### config.mk
export PLATFORM = ihp-sg13g2
export DESIGN_NAME = z_result_serializer_flat
export DESIGN_NICKNAME = d
export VERILOG_FILES = /design/src/rtl/z_result_serializer_if.sv /design/src/rtl/z_result_serializer.sv /design/src/flat_wrapper.sv
export SDC_FILE = /design/constraint.sdc
export NUM_CORES = 1
export LEC_CHECK = 0
export BUFFER_PORTS_ARGS = -buffer_cell sg13g2_buf_2
export CAP_MARGIN = 20
export CORE_MARGIN = 24
export CORE_UTILIZATION = 62
export DETAILED_ROUTE_END_ITERATION = 16
export HOLD_SLACK_MARGIN = 0.06
export PLACE_DENSITY = 0.88
export SLEW_MARGIN = 40
export SYNTH_ARGS = -nofsm -noshare
export SYNTH_HDL_FRONTEND = slang
export SYNTH_SLANG_ARGS = --single-unit
### constraint.sdc
create_clock -name clock -period 2.1 [get_ports clock]
set_input_delay 0 -clock clock [delete_from_list [all_inputs] [get_ports clock]]
set_output_delay 0 -clock clock [all_outputs]
set_load 0.02 [all_outputs]
### src/rtl/z_result_serializer_if.sv
// Handshake bundle between the ALU result producer, the serializer and the internal bus.
interface z_result_serializer_if #(
  parameter int DATA_WIDTH = 32
);
  logic                    z_valid;
  logic                    z_ready;
  logic [2*DATA_WIDTH-1:0] ZData;
  logic                    z_wide;
  logic                    bus_valid;
  logic                    bus_ready;
  logic [DATA_WIDTH-1:0]   bus_data;
  logic                    bus_hi;
  logic [DATA_WIDTH-1:0]   RZLo;
  logic [DATA_WIDTH-1:0]   RZHi;

  modport master (
    output z_valid, ZData, z_wide, bus_ready,
    input  z_ready, bus_valid, bus_data, bus_hi, RZLo, RZHi
  );

  modport slave (
    input  z_valid, ZData, z_wide, bus_ready,
    output z_ready, bus_valid, bus_data, bus_hi, RZLo, RZHi
  );
endinterface

### src/rtl/z_result_serializer.sv
// Queues 64-bit ALU results and emits them as Lo (narrow) or Lo,Hi (wide) beats on a 32-bit bus.
// Latency 2 edges from push to first beat; bus stalls hold the beat and fill the FIFO until z_ready drops.
module z_result_serializer #(
  parameter int DATA_WIDTH = 32,
  parameter int DEPTH      = 2
) (
  input  logic                 clock,
  input  logic                 clear,
  z_result_serializer_if.slave zif
);
  localparam int AW = (DEPTH > 1) ? $clog2(DEPTH) : 1;
  localparam int CW = AW + 1;

  typedef struct packed {
    logic                    wide;
    logic [2*DATA_WIDTH-1:0] data;
  } entry_t;

  typedef enum logic [1:0] {IDLE, SEND_LO, SEND_HI} state_t;

  entry_t                mem [DEPTH];
  logic [AW-1:0]         wr_ptr, rd_ptr, rd_ptr_nxt;
  logic [CW-1:0]         count;
  state_t                state;
  entry_t                head, next_head, in_entry;
  logic                  push, pop, more;
  logic                  bus_valid_q, bus_hi_q;
  logic [DATA_WIDTH-1:0] bus_data_q, rz_lo_q, rz_hi_q;

  assign zif.z_ready = (count < CW'(DEPTH));
  assign push        = zif.z_valid & zif.z_ready;
  assign in_entry    = '{wide: zif.z_wide, data: zif.ZData};
  assign head        = mem[rd_ptr];
  assign rd_ptr_nxt  = rd_ptr + 1'b1;

  // The entry under transfer is popped only on its final beat.
  assign pop  = zif.bus_ready & (((state == SEND_LO) & ~head.wide) | (state == SEND_HI));
  assign more = (count > CW'(1)) | push;
  // When the popped head was the only entry, the follow-on head is the one arriving now.
  assign next_head = (count == CW'(1)) ? in_entry : mem[rd_ptr_nxt];

  assign zif.bus_valid = bus_valid_q;
  assign zif.bus_data  = bus_data_q;
  assign zif.bus_hi    = bus_hi_q;
  assign zif.RZLo      = rz_lo_q;
  assign zif.RZHi      = rz_hi_q;

  always_ff @(posedge clock) begin
    if (push) mem[wr_ptr] <= in_entry;
  end

  always_ff @(posedge clock) begin
    if (clear) begin
      state       <= IDLE;
      count       <= '0;
      wr_ptr      <= '0;
      rd_ptr      <= '0;
      bus_valid_q <= 1'b0;
      bus_hi_q    <= 1'b0;
      bus_data_q  <= '0;
      rz_lo_q     <= '0;
      rz_hi_q     <= '0;
    end else begin
      if (push) wr_ptr <= wr_ptr + 1'b1;
      if (pop)  rd_ptr <= rd_ptr_nxt;
      count <= count + CW'(push) - CW'(pop);

      case (state)
        IDLE: begin
          if (count != '0) begin
            state       <= SEND_LO;
            bus_valid_q <= 1'b1;
            bus_data_q  <= head.data[DATA_WIDTH-1:0];
            bus_hi_q    <= 1'b0;
          end
        end
        SEND_LO: begin
          if (zif.bus_ready) begin
            rz_lo_q <= head.data[DATA_WIDTH-1:0];
            if (head.wide) begin
              state      <= SEND_HI;
              bus_data_q <= head.data[2*DATA_WIDTH-1:DATA_WIDTH];
              bus_hi_q   <= 1'b1;
            end else begin
              rz_hi_q     <= '0;
              state       <= more ? SEND_LO : IDLE;
              bus_valid_q <= more;
              bus_data_q  <= more ? next_head.data[DATA_WIDTH-1:0] : '0;
              bus_hi_q    <= 1'b0;
            end
          end
        end
        SEND_HI: begin
          if (zif.bus_ready) begin
            rz_hi_q     <= head.data[2*DATA_WIDTH-1:DATA_WIDTH];
            state       <= more ? SEND_LO : IDLE;
            bus_valid_q <= more;
            bus_data_q  <= more ? next_head.data[DATA_WIDTH-1:0] : '0;
            bus_hi_q    <= 1'b0;
          end
        end
        default: begin
          state       <= IDLE;
          bus_valid_q <= 1'b0;
        end
      endcase
    end
  end
endmodule

### src/flat_wrapper.sv
// flat-port wrapper written by rule: the top's interface ports become plain ports
module z_result_serializer_flat 
#(
  parameter int DATA_WIDTH = 32,
  parameter int DEPTH      = 2
)
  (clock, clear, zif_z_valid, zif_ZData, zif_z_wide, zif_bus_ready, zif_z_ready, zif_bus_valid, zif_bus_data, zif_bus_hi, zif_RZLo, zif_RZHi);
  z_result_serializer_if #(.DATA_WIDTH(DATA_WIDTH)) zif_i ();
  input  logic clock;
  input  logic clear;
  input wire logic [$bits(zif_i.z_valid)-1:0] zif_z_valid;
  input wire logic [$bits(zif_i.ZData)-1:0] zif_ZData;
  input wire logic [$bits(zif_i.z_wide)-1:0] zif_z_wide;
  input wire logic [$bits(zif_i.bus_ready)-1:0] zif_bus_ready;
  output wire logic [$bits(zif_i.z_ready)-1:0] zif_z_ready;
  output wire logic [$bits(zif_i.bus_valid)-1:0] zif_bus_valid;
  output wire logic [$bits(zif_i.bus_data)-1:0] zif_bus_data;
  output wire logic [$bits(zif_i.bus_hi)-1:0] zif_bus_hi;
  output wire logic [$bits(zif_i.RZLo)-1:0] zif_RZLo;
  output wire logic [$bits(zif_i.RZHi)-1:0] zif_RZHi;
  assign zif_i.z_valid = zif_z_valid;
  assign zif_i.ZData = zif_ZData;
  assign zif_i.z_wide = zif_z_wide;
  assign zif_i.bus_ready = zif_bus_ready;
  assign zif_z_ready = zif_i.z_ready;
  assign zif_bus_valid = zif_i.bus_valid;
  assign zif_bus_data = zif_i.bus_data;
  assign zif_bus_hi = zif_i.bus_hi;
  assign zif_RZLo = zif_i.RZLo;
  assign zif_RZHi = zif_i.RZHi;
  z_result_serializer #(.DATA_WIDTH(DATA_WIDTH), .DEPTH(DEPTH)) u_core (.clock(clock), .clear(clear), .zif(zif_i));
endmodule
After elaboration in Yosys (flattened, before gate mapping). Memory sizes are Yosys's and may differ from the RTL's. A register that Yosys moved wholly into a read port is not among the register bits. Cells that the tools add are included.

Register bits: 104. Bits in writable memories: 130. Input bits: 69. Output and inout port bits: 99. Logic and storage cells: 69. Memories kept: 1.

Add/sub/neg operators: 4. Magnitude comparators: 2. Equal/unequal tests: 7. Muxes and demuxes: 31. Bitwise gates (word level): 6. Reduce and logical (&&, ||, !) cells: 9.

Memories: u_core.mem (depth 2, bits a word 65, read ports 2, clocked after memory_dff 1, write ports 1, line z_result_serializer.sv:21) `entry_t mem [DEPTH];`.

Operators with widths (number): $mux W32 (9); $pmux W32 S3 (1); $pmux W32 S2 (1); $mux W1 (13); $reduce_and A4 Y1 (3); $mux W2 (4); $ne A2 B2 Y1 const B (3); $pmux W1 S3 (2); $pmux W2 S3 (1); $eq A2 B1 Y1 const B (2); $reduce_bool A2 Y1 (2); $and A1 B1 Y1 (3); $reduce_and A3 Y1 (1); $reduce_bool A3 Y1 (1); $add A1 B1 Y1 const B (2); $add A2 B1 Y2 (1); $eq A2 B2 Y1 const B (1); $gt A2 B1 Y1 const B (1); $logic_not A2 Y1 (1); $lt A2 B2 Y1 const B (1); $ne A2 B1 Y1 const B (1); $or A1 B1 Y1 (2); $reduce_and A2 Y1 (1); $sub A2 B1 Y2 (1); $not A1 Y1 (1).

Longest topological paths before layout. Gate-level depths: netlist (run 1).

Depth after elaboration: 7. Depth in mapped cells: 9. Gate-level depth less buffers: 5.

Worst setup path after synthesis (run 1). Ideal clock, no wire load.

Path kind: register -> register. Start: register with a tool-made name. End: register u_core.rz_hi_q[10], in the netlist u_core.zif.RZHi[10]. Setup time: 0.124 ns. Arrival: 0.961 ns. Data required time: 1.976 ns. Setup slack: 1.015 ns. Cell stages (with the launch flop): 9. Buffers on the path: 3. Clock period less this slack: 1.085 ns. Cell sequence: dfrbpq_1 > mux2_2 > o21ai_1 > buf_8 > nand2_2 > buf_8 > buf_8 > a22oi_1 > nor2_1.

RTL lines: end signal: assignment (line z_result_serializer.sv:95) `rz_hi_q <= head.data[2*DATA_WIDTH-1:DATA_WIDTH];`; end: declaration (line z_result_serializer.sv:28) `logic [DATA_WIDTH-1:0] bus_data_q, rz_lo_q, rz_hi_q;`.

==> flow_metrics.env, run 1 <==
export IMPL_grt_overflow=0
export IMPL_antenna_found_initial=0
export IMPL_drt_metal2_wl_um=25000
export IMPL_synth_simple_area_share=0.121
export IMPL_yosys_mux_area_fraction=0.228
export IMPL_ir_drop_mv=8.22
export IMPL_syn_to_final_growth_pct=28.3
export IMPL_leakagePower_nw=591
export IMPL_syn_inst=954
export IMPL_ys_seq_area_frac=0.557
export IMPL_cts_root_buf="buf_8"
export IMPL_slew_headroom=0.755
export IMPL_yosysWarningCount=1
export IMPL_hold_depth=3
export IMPL_io_pins=168
export IMPL_grt_pass1_vias=9276
export IMPL_finalCritPeriodShare=0.879
export IMPL_crit_required_ns=2.27
export IMPL_timing_setup_tns_ns=0
export IMPL_pwr_density_cell_nw_per_um2=678
export IMPL_synth_xor_area_share=0.00281
export IMPL_drv_cap=0
export IMPL_clk_pin_slew_ns=0.03
export IMPL_synth_comb_area_leader="multiplexers"
export IMPL_vias=8895
export IMPL_post_cts_setup_buffers=0
export IMPL_grt_max_degree=9
export IMPL_grt_use_total=0.113
export IMPL_die_area_um2=53200
export IMPL_cp_max_fo=8
export IMPL_crit_path_start_kind="flip-flop"
export IMPL_arrival_ns=2.01
export IMPL_max_freq_mhz=542
export IMPL_ant_nets=0
export IMPL_final_util=0.819
export IMPL_hold_path_class="input port to flip-flop"
export IMPL_core_area_um2=32400
export IMPL_worstMarginPinSlew_ns=0.613
export IMPL_cts_sinks=235
export IMPL_drt_pass1_iter_count=4
export IMPL_die_h_um=231
export IMPL_rsz0062_at_grt="false"
export IMPL_cts_buffers_inserted=39
export IMPL_cts_resized=0
export IMPL_synth_top_area_frac=0.557
export IMPL_finalWeightedCongestion=0.528
export IMPL_viasPerCell=5.95
export IMPL_cts_buffer_depth=3
export IMPL_synth_area_leaders="dfrbpq_1, mux2_1, nor2_1, a22oi_1, nor3_1"
export IMPL_r2r_slack_ns=0.25
export IMPL_worst_setup_path_end_kind="flip-flop"
export IMPL_status="complete, no violations"
export IMPL_grt_pass1_wl_um=70000
export IMPL_syn_cell_area_um2=20700
export IMPL_ff2ff_path_depth=8
export IMPL_n_antenna_cell=0
export IMPL_wl_um=46200
export IMPL_final_setup_viol_count=0
export IMPL_n_tap_cell=0
export IMPL_slew_viol_final=0
export IMPL_wl_per_cell_um=30.9
export IMPL_min_to="u_core.mem[0][33]"
export IMPL_ys_types=28
export IMPL_drv_fanout=0
export IMPL_numPortBuffers=167
export IMPL_hold_viol=0
export IMPL_ys_ff_latch=235
export IMPL_synth_top_cell_by_area="dfrbpq_1"
export IMPL_metal3_length_um=19300
export IMPL_die_x_um=231
export IMPL_synth_compound_area_frac=0.0405
export IMPL_hp_start="zif_ZData[33]"
export IMPL_layout_drive_gt1_share=0.148
export IMPL_final_nets=1563
export IMPL_cts_max_level=3
export IMPL_finClkSkew_ns=0.00977
export IMPL_start_util=0.638
export IMPL_wl_metal4_um=1890
export IMPL_layout_min_cycle_time_ns=1.85
export IMPL_syn_avg_cell_area_um2=21.7
export IMPL_clk_latency_ns=0.30
export IMPL_drc=0
export IMPL_crit_type="flip-flop to flip-flop"
export IMPL_drt_initial_drc_count=495
export IMPL_timing_rr_end="u_core.zif.bus_data[17]"
export IMPL_rows=47
export IMPL_dpl_hpwl_um=33400
export IMPL_cts_tree="built"
worst max-delay path by stage:
stage	end	slack, ns
floorplan	u_core.zif.RZHi[10]	1.01
global placement	u_core.zif.bus_data[16]	0.38
detailed placement	u_core.zif.bus_data[17]	0.32
CTS	u_core.zif.bus_data[17]	0.27
global route	u_core.zif.bus_data[17]	0.11
finish	u_core.zif.bus_data[17]	0.25
routing by layer:
layer   track usage  part of all wire  up-vias
Metal4      0.00459             0.041        0
Metal1            -                 -     4438
Metal5            0                 0        -
Metal3        0.169              0.42      291
Metal2        0.290              0.54     4166
flip-flops by register name (all words and copies together) (netlist names), named ones only:
signal,flops
u_core.zif.RZLo,32
u_core.zif.RZHi,32
u_core.state,2
u_core.zif.bus_valid,1
u_core.wr_ptr,1
u_core.rd_ptr,1
u_core.zif.bus_hi,1
u_core.mem,130
u_core.zif.bus_data,32
u_core.count,2
Yosys cell counts:
| library cell | n |
|---|---|
| a22oi_1 | 66 |
| inv_1 | 4 |
| a21o_1 | 3 |
| mux2_2 | 1 |
| buf_2 | 23 |
| or2_1 | 2 |
| buf_4 | 19 |
| a21oi_1 | 2 |
| nor2b_2 | 1 |
| nor2_1 | 142 |
| and3_1 | 32 |
| nand2b_1 | 3 |
| nor4_1 | 1 |
| dfrbpq_1 | 235 |
| a221oi_1 | 2 |
| nor3_1 | 68 |
| nor2b_1 | 3 |
| and2_1 | 1 |
| buf_1 | 25 |
| xor2_1 | 1 |
| tiehi | 1 |
| buf_8 | 15 |
| mux2_1 | 258 |
| xnor2_1 | 3 |
| nand2_2 | 1 |
| nand3_1 | 33 |
| o21ai_1 | 4 |
| nand2_1 | 5 |
report_power, final:
group          switching (mW)  internal [mW]
Sequential              0.694           8.25
Combinational            2.52           2.61
Clock                    1.32           2.59
metrics by stage:
step / instances / area (µm²) / total power, mW / hold WS [ns] / setup WS, ns
4_1_cts: 1495 / 26500 / 17.9 / 0.246 / 0.274
2_1_floorplan: 1188 / 22400 / 12.7 / 0.129 / 1.01
5_1_grt: 1495 / 26500 / 18.7 / 0.253 / 0.113
3_5_place_dp: 1385 / 23700 / 13.9 / 0.198 / 0.324
6_report: 1495 / 26500 / 18.0 / 0.274 / 0.255
3_3_place_gp: 1385 / 23700 / 13.7 / 0.195 / 0.377
kinds of logic after synthesis:
family | Yosys count
AND/OR/NAND/NOR | 292
other | 1
XOR/XNOR | 4
AO/OA/AOI/OAI | 77
flip-flops | 235
buffers and inverters | 86
multiplexers | 259
worst max-delay path: stages, from the launching register on:
cell and delay (ns):
dfrbpq_1 0.18, buf_1 0.20, buf_1 0.25, buf_1 0.28, buf_1 0.29, mux2_1 0.24, a22oi_1 0.09, and3_1 0.14
nor3_1 0.04
cell usage in the layout, fill, tap and decap left out, types with 4 or more instances in the layout:
cell and instances:
buf_1 102, o21ai_1 4, dfrbpq_1 235, nor3_1 68, nand2_1 5, nor2_1 142
buf_8 10, buf_2 176, nand3_1 33, mux2_1 258, buf_16 33, inv_1 4
dlygate4sd3_1 68, and3_1 32, a22oi_1 66, tiehi 235
cell type report:
| type | count | area, µm² |
|---|---|---|
| tie | 235 | 1710 |
| inverter | 4 | 21.8 |
| clock buffer | 42 | 1710 |
| timing repair buffer | 347 | 3470 |
| fill | 1118 | 5880 |
| sequential | 235 | 11500 |
| multi-input combinational | 632 | 8100 |
repair_timing:
item / in CTS / in global routing
endpoints found under the setup margin: 0 / 0
endpoints found under the hold margin: 142 / 0
hold buffers: 68 / 0
Note: power is estimated with default switching activity, not from simulation.
==> inputs of run 2 (changes only) <==
--- a/config.mk
+++ b/config.mk
@@ -8,10 +8,11 @@
 export BUFFER_PORTS_ARGS = -buffer_cell sg13g2_buf_2
 export CAP_MARGIN = 20
 export CORE_MARGIN = 24
-export CORE_UTILIZATION = 62
+export CORE_UTILIZATION = 52
 export DETAILED_ROUTE_END_ITERATION = 16
 export HOLD_SLACK_MARGIN = 0.06
-export PLACE_DENSITY = 0.88
+export MAX_ROUTING_LAYER = Metal4
+export PLACE_DENSITY = 0.78
 export SLEW_MARGIN = 40
 export SYNTH_ARGS = -nofsm -noshare
 export SYNTH_HDL_FRONTEND = slang
==> constraint.sdc (replaced) <==
create_clock -name clock -period 1.6 [get_ports clock]
set_input_delay 0 -clock clock [delete_from_list [all_inputs] [get_ports clock]]
set_output_delay 0 -clock clock [all_outputs]
set_load 0.02 [all_outputs]
==> run 2 against run 1 <==
Clock skew decreased by 0.0037 ns. Die area increased by 15%. Global-route usage increased by 2.1 points. Count of clock-buffer cells in the layout unchanged. Clock power increased by 31%.
==> flow_metrics.env, run 2 (synthesized netlist as in run 1, its figures left out) <==
export IMPL_finClkSkew_ns=0.00610
export IMPL_switchingPower_mw=5.84
export IMPL_layout_min_cycle_time_ns=1.48
export IMPL_slew_headroom=0.874
export IMPL_crit_path_start_kind="flip-flop"
export IMPL_cts_max_level=3
export IMPL_grt_use_total=0.133
export IMPL_cts_root_buf="buf_8"
export IMPL_die_area_um2=61200
export IMPL_cts_buffers_inserted=39
export IMPL_final_setup_viol_count=0
export IMPL_pwr_density_cell_nw_per_um2=885
export IMPL_cts_tree="built"
export IMPL_final_util=0.683
export IMPL_dpl_hpwl_um=34800
export IMPL_arrival_ns=1.64
export IMPL_wl_per_cell_um=29.9
export IMPL_rsz0062_at_grt="false"
export IMPL_start_util=0.528
export IMPL_drv_cap=0
export IMPL_drt_metal2_wl_um=24600
export IMPL_timing_setup_tns_ns=0
export IMPL_metal3_length_um=19300
export IMPL_ant_nets=0
export IMPL_cts_sinks=235
export IMPL_ir_drop_mv=14.3
export IMPL_io_pins=168
export IMPL_antenna_found_initial=0
export IMPL_hold_depth=3
export IMPL_largest_reg_flops=130
export IMPL_top_register="u_core.mem"
export IMPL_rows=52
export IMPL_ff2ff_path_depth=7
export IMPL_cts_resized=0
export IMPL_wl_metal4_um=1220
export IMPL_n_tap_cell=0
export IMPL_cts_buffer_depth=3
export IMPL_grt_pass1_vias=9243
export IMPL_hold_viol=0
export IMPL_grt_overflow=0
export IMPL_pwr_share_clk=0.218
export IMPL_clk_pin_slew_ns=0.02
export IMPL_die_h_um=247
export IMPL_crit_required_ns=1.76
export IMPL_worst_setup_path_end_kind="flip-flop"
export IMPL_leakagePower_nw=978
export IMPL_min_to="u_core.mem[0][33]"
export IMPL_crit_type="flip-flop to flip-flop"
export IMPL_p_total_mw=23.7
export IMPL_finalCritPeriodShare=0.926
export IMPL_grt_max_degree=9
export IMPL_finalWeightedCongestion=0.683
export IMPL_numPortBuffers=167
export IMPL_wl_um=45100
export IMPL_vias=8579
export IMPL_final_nets=1580
export IMPL_grt_pass1_wl_um=68600
export IMPL_place_inst=1400
export IMPL_final_common_cell="mux2_1"
export IMPL_layout_drive_gt1_share=0.157
export IMPL_intPower_mw=17.8
export IMPL_n_antenna_cell=0
export IMPL_swShare=0.247
export IMPL_viasPerCell=5.67
export IMPL_status="complete, no violations"
export IMPL_final_cell_mix="mux2_1, dfrbpq_1, tiehi, buf_2, nor2_1"
export IMPL_die_x_um=247
export IMPL_fillers=1761
export IMPL_drt_initial_drc_count=417
export IMPL_r2r_slack_ns=0.12
export IMPL_drc=0
export IMPL_comb_power_share=0.287
export IMPL_timing_rr_end="u_core.zif.bus_data[23]"
export IMPL_worstMarginPinSlew_ns=0.316
export IMPL_clk_latency_ns=0.29
export IMPL_hp_start="zif_ZData[33]"
export IMPL_holdWs_ns=0.271
export IMPL_hold_path_class="input port to flip-flop"
export IMPL_cp_max_fo=7
export IMPL_slew_viol_final=0
export IMPL_drt_pass1_iter_count=4
export IMPL_fin_cells=1512
export IMPL_max_freq_mhz=675
export IMPL_core_area_um2=39200
export IMPL_drv_fanout=0
export IMPL_pwr_share_seq=0.495
export IMPL_syn_to_final_growth_pct=29.4
-- run 2: cell types whose count changed in the layout (fill, tap and decap cells not counted), sizes merged --
cell	previous run	this run
buf	321	338
-- run 2: layout make-up --
class / instances / area, µm² / share of cell area
timing repair buffer: 364 / 3690 / 0.138
sequential: 235 / 11500 / 0.431
inverter: 4 / 21.8 / 0.000814
multi-input combinational: 632 / 8100 / 0.303
tie: 235 / 1710 / 0.0638
clock buffer: 42 / 1710 / 0.0639
-- run 2: per-layer routing --
metal,global-route usage,part of all wire,vias to the layer above
Metal5,-,0,-
Metal2,0.248,0.55,3932
Metal1,-,-,4471
Metal4,0.000704,0.027,0
Metal3,0.147,0.43,176
-- run 2: worst max-delay path: stages, from the launching register on --
cell	delay, ns
dfrbpq_1	0.23
buf_1	0.21
buf_1	0.17
buf_1	0.23
mux2_1	0.23
a22oi_1	0.10
and3_1	0.14
nor3_1	0.04
-- run 2: stage by stage --
step | setup slack [ns] | instance area (µm²)
2_1_floorplan | 0.515 | 22400
3_3_place_gp | 0.185 | 23900
3_5_place_dp | 0.125 | 23900
4_1_cts | 0.114 | 26700
5_1_grt | 0.0230 | 26700
6_report | 0.118 | 26700
-- run 2: power by group through the flow --
stage / combinational, mW / sequential (mW) / clock (mW)
2_1_floorplan: 4.92 / 11.7 / 0
3_3_place_gp: 6.48 / 11.7 / 0
3_5_place_dp: 6.62 / 11.8 / 0
4_1_cts: 6.77 / 11.7 / 5.17
5_1_grt: 7.38 / 11.9 / 5.38
6_report: 6.79 / 11.7 / 5.15
-- run 2: what timing repair did --
item | in CTS | in global routing
endpoints found under the hold margin | 138 | 0
setup buffers | 0 | 2
hold buffers | 68 | 0
setup endpoints to repair | 0 | 7
-- run 2: worst max-delay path by stage --
stage,from,to,slack [ns],depth (start not counted)
6_report,flip-flop,u_core.zif.bus_data[23],0.12,7
5_1_grt,flip-flop,u_core.zif.bus_data[6],0.02,8
4_1_cts,flip-flop,u_core.zif.bus_data[6],0.11,7
3_5_place_dp,flip-flop,u_core.zif.bus_data[6],0.13,7
3_3_place_gp,flip-flop,u_core.zif.bus_data[24],0.19,7
2_1_floorplan,flip-flop,u_core.zif.RZHi[10],0.51,8
==> inputs of run 3 (changes only) <==
--- a/config.mk
+++ b/config.mk
@@ -7,6 +7,7 @@
 export LEC_CHECK = 0
 export BUFFER_PORTS_ARGS = -buffer_cell sg13g2_buf_2
 export CAP_MARGIN = 20
+export CORE_ASPECT_RATIO = 1.25
 export CORE_MARGIN = 24
 export CORE_UTILIZATION = 52
 export DETAILED_ROUTE_END_ITERATION = 16
==> run 3 against run 2 <==
Routed wire length is 2.8% lower. Hold slack better by 0.0026 ns. Clock skew increased by 0.0035 ns. Clock power is essentially flat. Combinational power is 1% lower. Maximum frequency is 2.8% higher. Critical endpoint is now u_core.zif.bus_data[7]. Highest routed layer unchanged.
==> flow_metrics.env, run 3 (synthesized netlist as in run 1, its figures left out) <==
export IMPL_status="complete, no violations"
export IMPL_slowest_stage="nand2b_1"
export IMPL_cts_buffers_inserted=39
export IMPL_vias=8414
export IMPL_layout_drive_gt1_share=0.155
export IMPL_design_area_um2=26700
export IMPL_cts_root_buf="buf_8"
export IMPL_wl_per_cell_um=29.2
export IMPL_cp_num_buf_inv=1
export IMPL_hold_depth=3
export IMPL_final_nets=1573
export IMPL_hold_buffers=68
export IMPL_drv_cap=0
export IMPL_grt_use_metal3=0.138
export IMPL_setup_ws_ns=0.158
export IMPL_metal2_usage=0.254
export IMPL_crit_chain="nand2b_1 > buf_1 > mux2_1 > nand3_1 > and3_1 > nor3_1"
export IMPL_core_area_um2=39000
export IMPL_multi_input_area_um2=8100
export IMPL_wl_um=43900
export IMPL_ant_nets=0
export IMPL_slowest_delay_ns=0.30
export IMPL_top_register="u_core.mem"
export IMPL_cp_max_fo=8
export IMPL_cp_startpoint="u_core.count[0]"
export IMPL_finClkSkew_ns=0.00961
export IMPL_start_util=0.529
export IMPL_holdWs_ns=0.274
export IMPL_dpl_hpwl_um=33700
export IMPL_arrival_ns=1.60
export IMPL_slew_viol_final=0
export IMPL_grt_busiest_layer="Metal2"
export IMPL_die_h_um=271
export IMPL_syn_to_final_growth_pct=29.1
export IMPL_timing_setup_tns_ns=0
export IMPL_grt_overflow=0
export IMPL_endpoint="u_core.zif.bus_data[7]"
export IMPL_drc=0
export IMPL_rsz0062_at_grt="false"
export IMPL_io_pins=168
export IMPL_numPortBuffers=167
export IMPL_max_freq_mhz=694
export IMPL_worst_setup_path_end_kind="flip-flop"
export IMPL_antenna_found_initial=0
export IMPL_die_x_um=226
export IMPL_drv_fanout=0
export IMPL_grt_max_degree=9
export IMPL_grt_use_total=0.131
export IMPL_post_cts_setup_buffers=0
export IMPL_n_antenna_cell=0
export IMPL_finalCritPeriodShare=0.901
export IMPL_layout_min_cycle_time_ns=1.44
export IMPL_rows=58
export IMPL_largest_reg_flops=130
export IMPL_hold_path_class="input port to flip-flop"
export IMPL_place_area_um2=23900
export IMPL_drt_pass1_iter_count=5
export IMPL_final_setup_viol_count=0
export IMPL_grt_pass1_vias=9006
export IMPL_hold_viol=0
export IMPL_finalWeightedCongestion=0.676
export IMPL_crit_path_start_kind="flip-flop"
export IMPL_cts_max_level=3
export IMPL_leakagePower_nw=971
export IMPL_crit_cells=6
export IMPL_clk_pin_slew_ns=0.03
export IMPL_cts_tree="built"
export IMPL_timing_rr_end="u_core.zif.bus_data[7]"
export IMPL_die_area_um2=61300
export IMPL_n_tap_cell=0
export IMPL_final_cell_mix="mux2_1, dfrbpq_1, tiehi, buf_2, nor2_1"
export IMPL_cts_sinks=235
export IMPL_drt_initial_drc_count=409
export IMPL_seq_area_um2=11500
export IMPL_pre_cts_slack_ns=0.173
export IMPL_clk_latency_ns=0.29
export IMPL_cts_buffer_depth=3
export IMPL_crit_family="simple AND/OR/NAND/NOR gates"
export IMPL_cts_resized=0
export IMPL_r2r_slack_ns=0.16
export IMPL_slew_headroom=0.847
export IMPL_crit_required_ns=1.75
export IMPL_ir_drop_mv=7.70
export IMPL_grt_use_metal4=0.000215
export IMPL_ff2ff_path_depth=6
export IMPL_grt_pass1_wl_um=66700
export IMPL_crit_type="flip-flop to flip-flop"
export IMPL_pwr_density_cell_nw_per_um2=883
export IMPL_fillers=1779
export IMPL_place_inst=1395
export IMPL_final_common_cell="mux2_1"
export IMPL_timing_rr_start="u_core.count[0]"
export IMPL_viasPerCell=5.59
export IMPL_fin_cells=1505
export IMPL_worstMarginPinSlew_ns=0.383
run 3: metrics by stage:
stage / total power, mW / utilization
global placement: 18.1 / 0.611
detailed placement: 18.3 / 0.611
CTS: 23.6 / 0.683
finish: 23.5 / 0.683
global route: 24.6 / 0.683
floorplan: 16.6 / -
run 3: cell type report:
type,count,area share
clock buffer,42,0.0641
tie,235,0.0639
inverter,4,0.000816
sequential,235,0.432
timing repair buffer,357,0.136
multi-input combinational,632,0.304
run 3: metal layers:
metal   wire length (µm)  part of all wire
Metal2             24900              0.57
Metal3             17900              0.41
Metal4              1100             0.025
Metal5                 0                 0
run 3: worst min path at each step:
stage	slack, ns	from	to
2_1_floorplan	0.13	zif_ZData[0]	u_core.mem[0][0]
3_3_place_gp	0.20	zif_ZData[53]	u_core.mem[0][53]
3_5_place_dp	0.20	zif_ZData[55]	u_core.mem[0][55]
4_1_cts	0.24	zif_ZData[54]	u_core.mem[0][54]
5_1_grt	0.24	zif_ZData[54]	u_core.mem[0][54]
6_report	0.27	zif_ZData[48]	u_core.mem[0][48]
run 3: report_power, final:
| part | internal (mW) | switching [mW] |
|---|---|---|
| combinational | 3.53 | 3.17 |
| sequential | 10.8 | 0.883 |
| clock | 3.40 | 1.73 |
run 3: worst reg2reg max path, stage by stage, from the launching register on:
cell and delay [ns]:
dfrbpq_1 0.23, nand2b_1 0.30, buf_1 0.27, mux2_1 0.20, nand3_1 0.09, and3_1 0.11
nor3_1 0.11
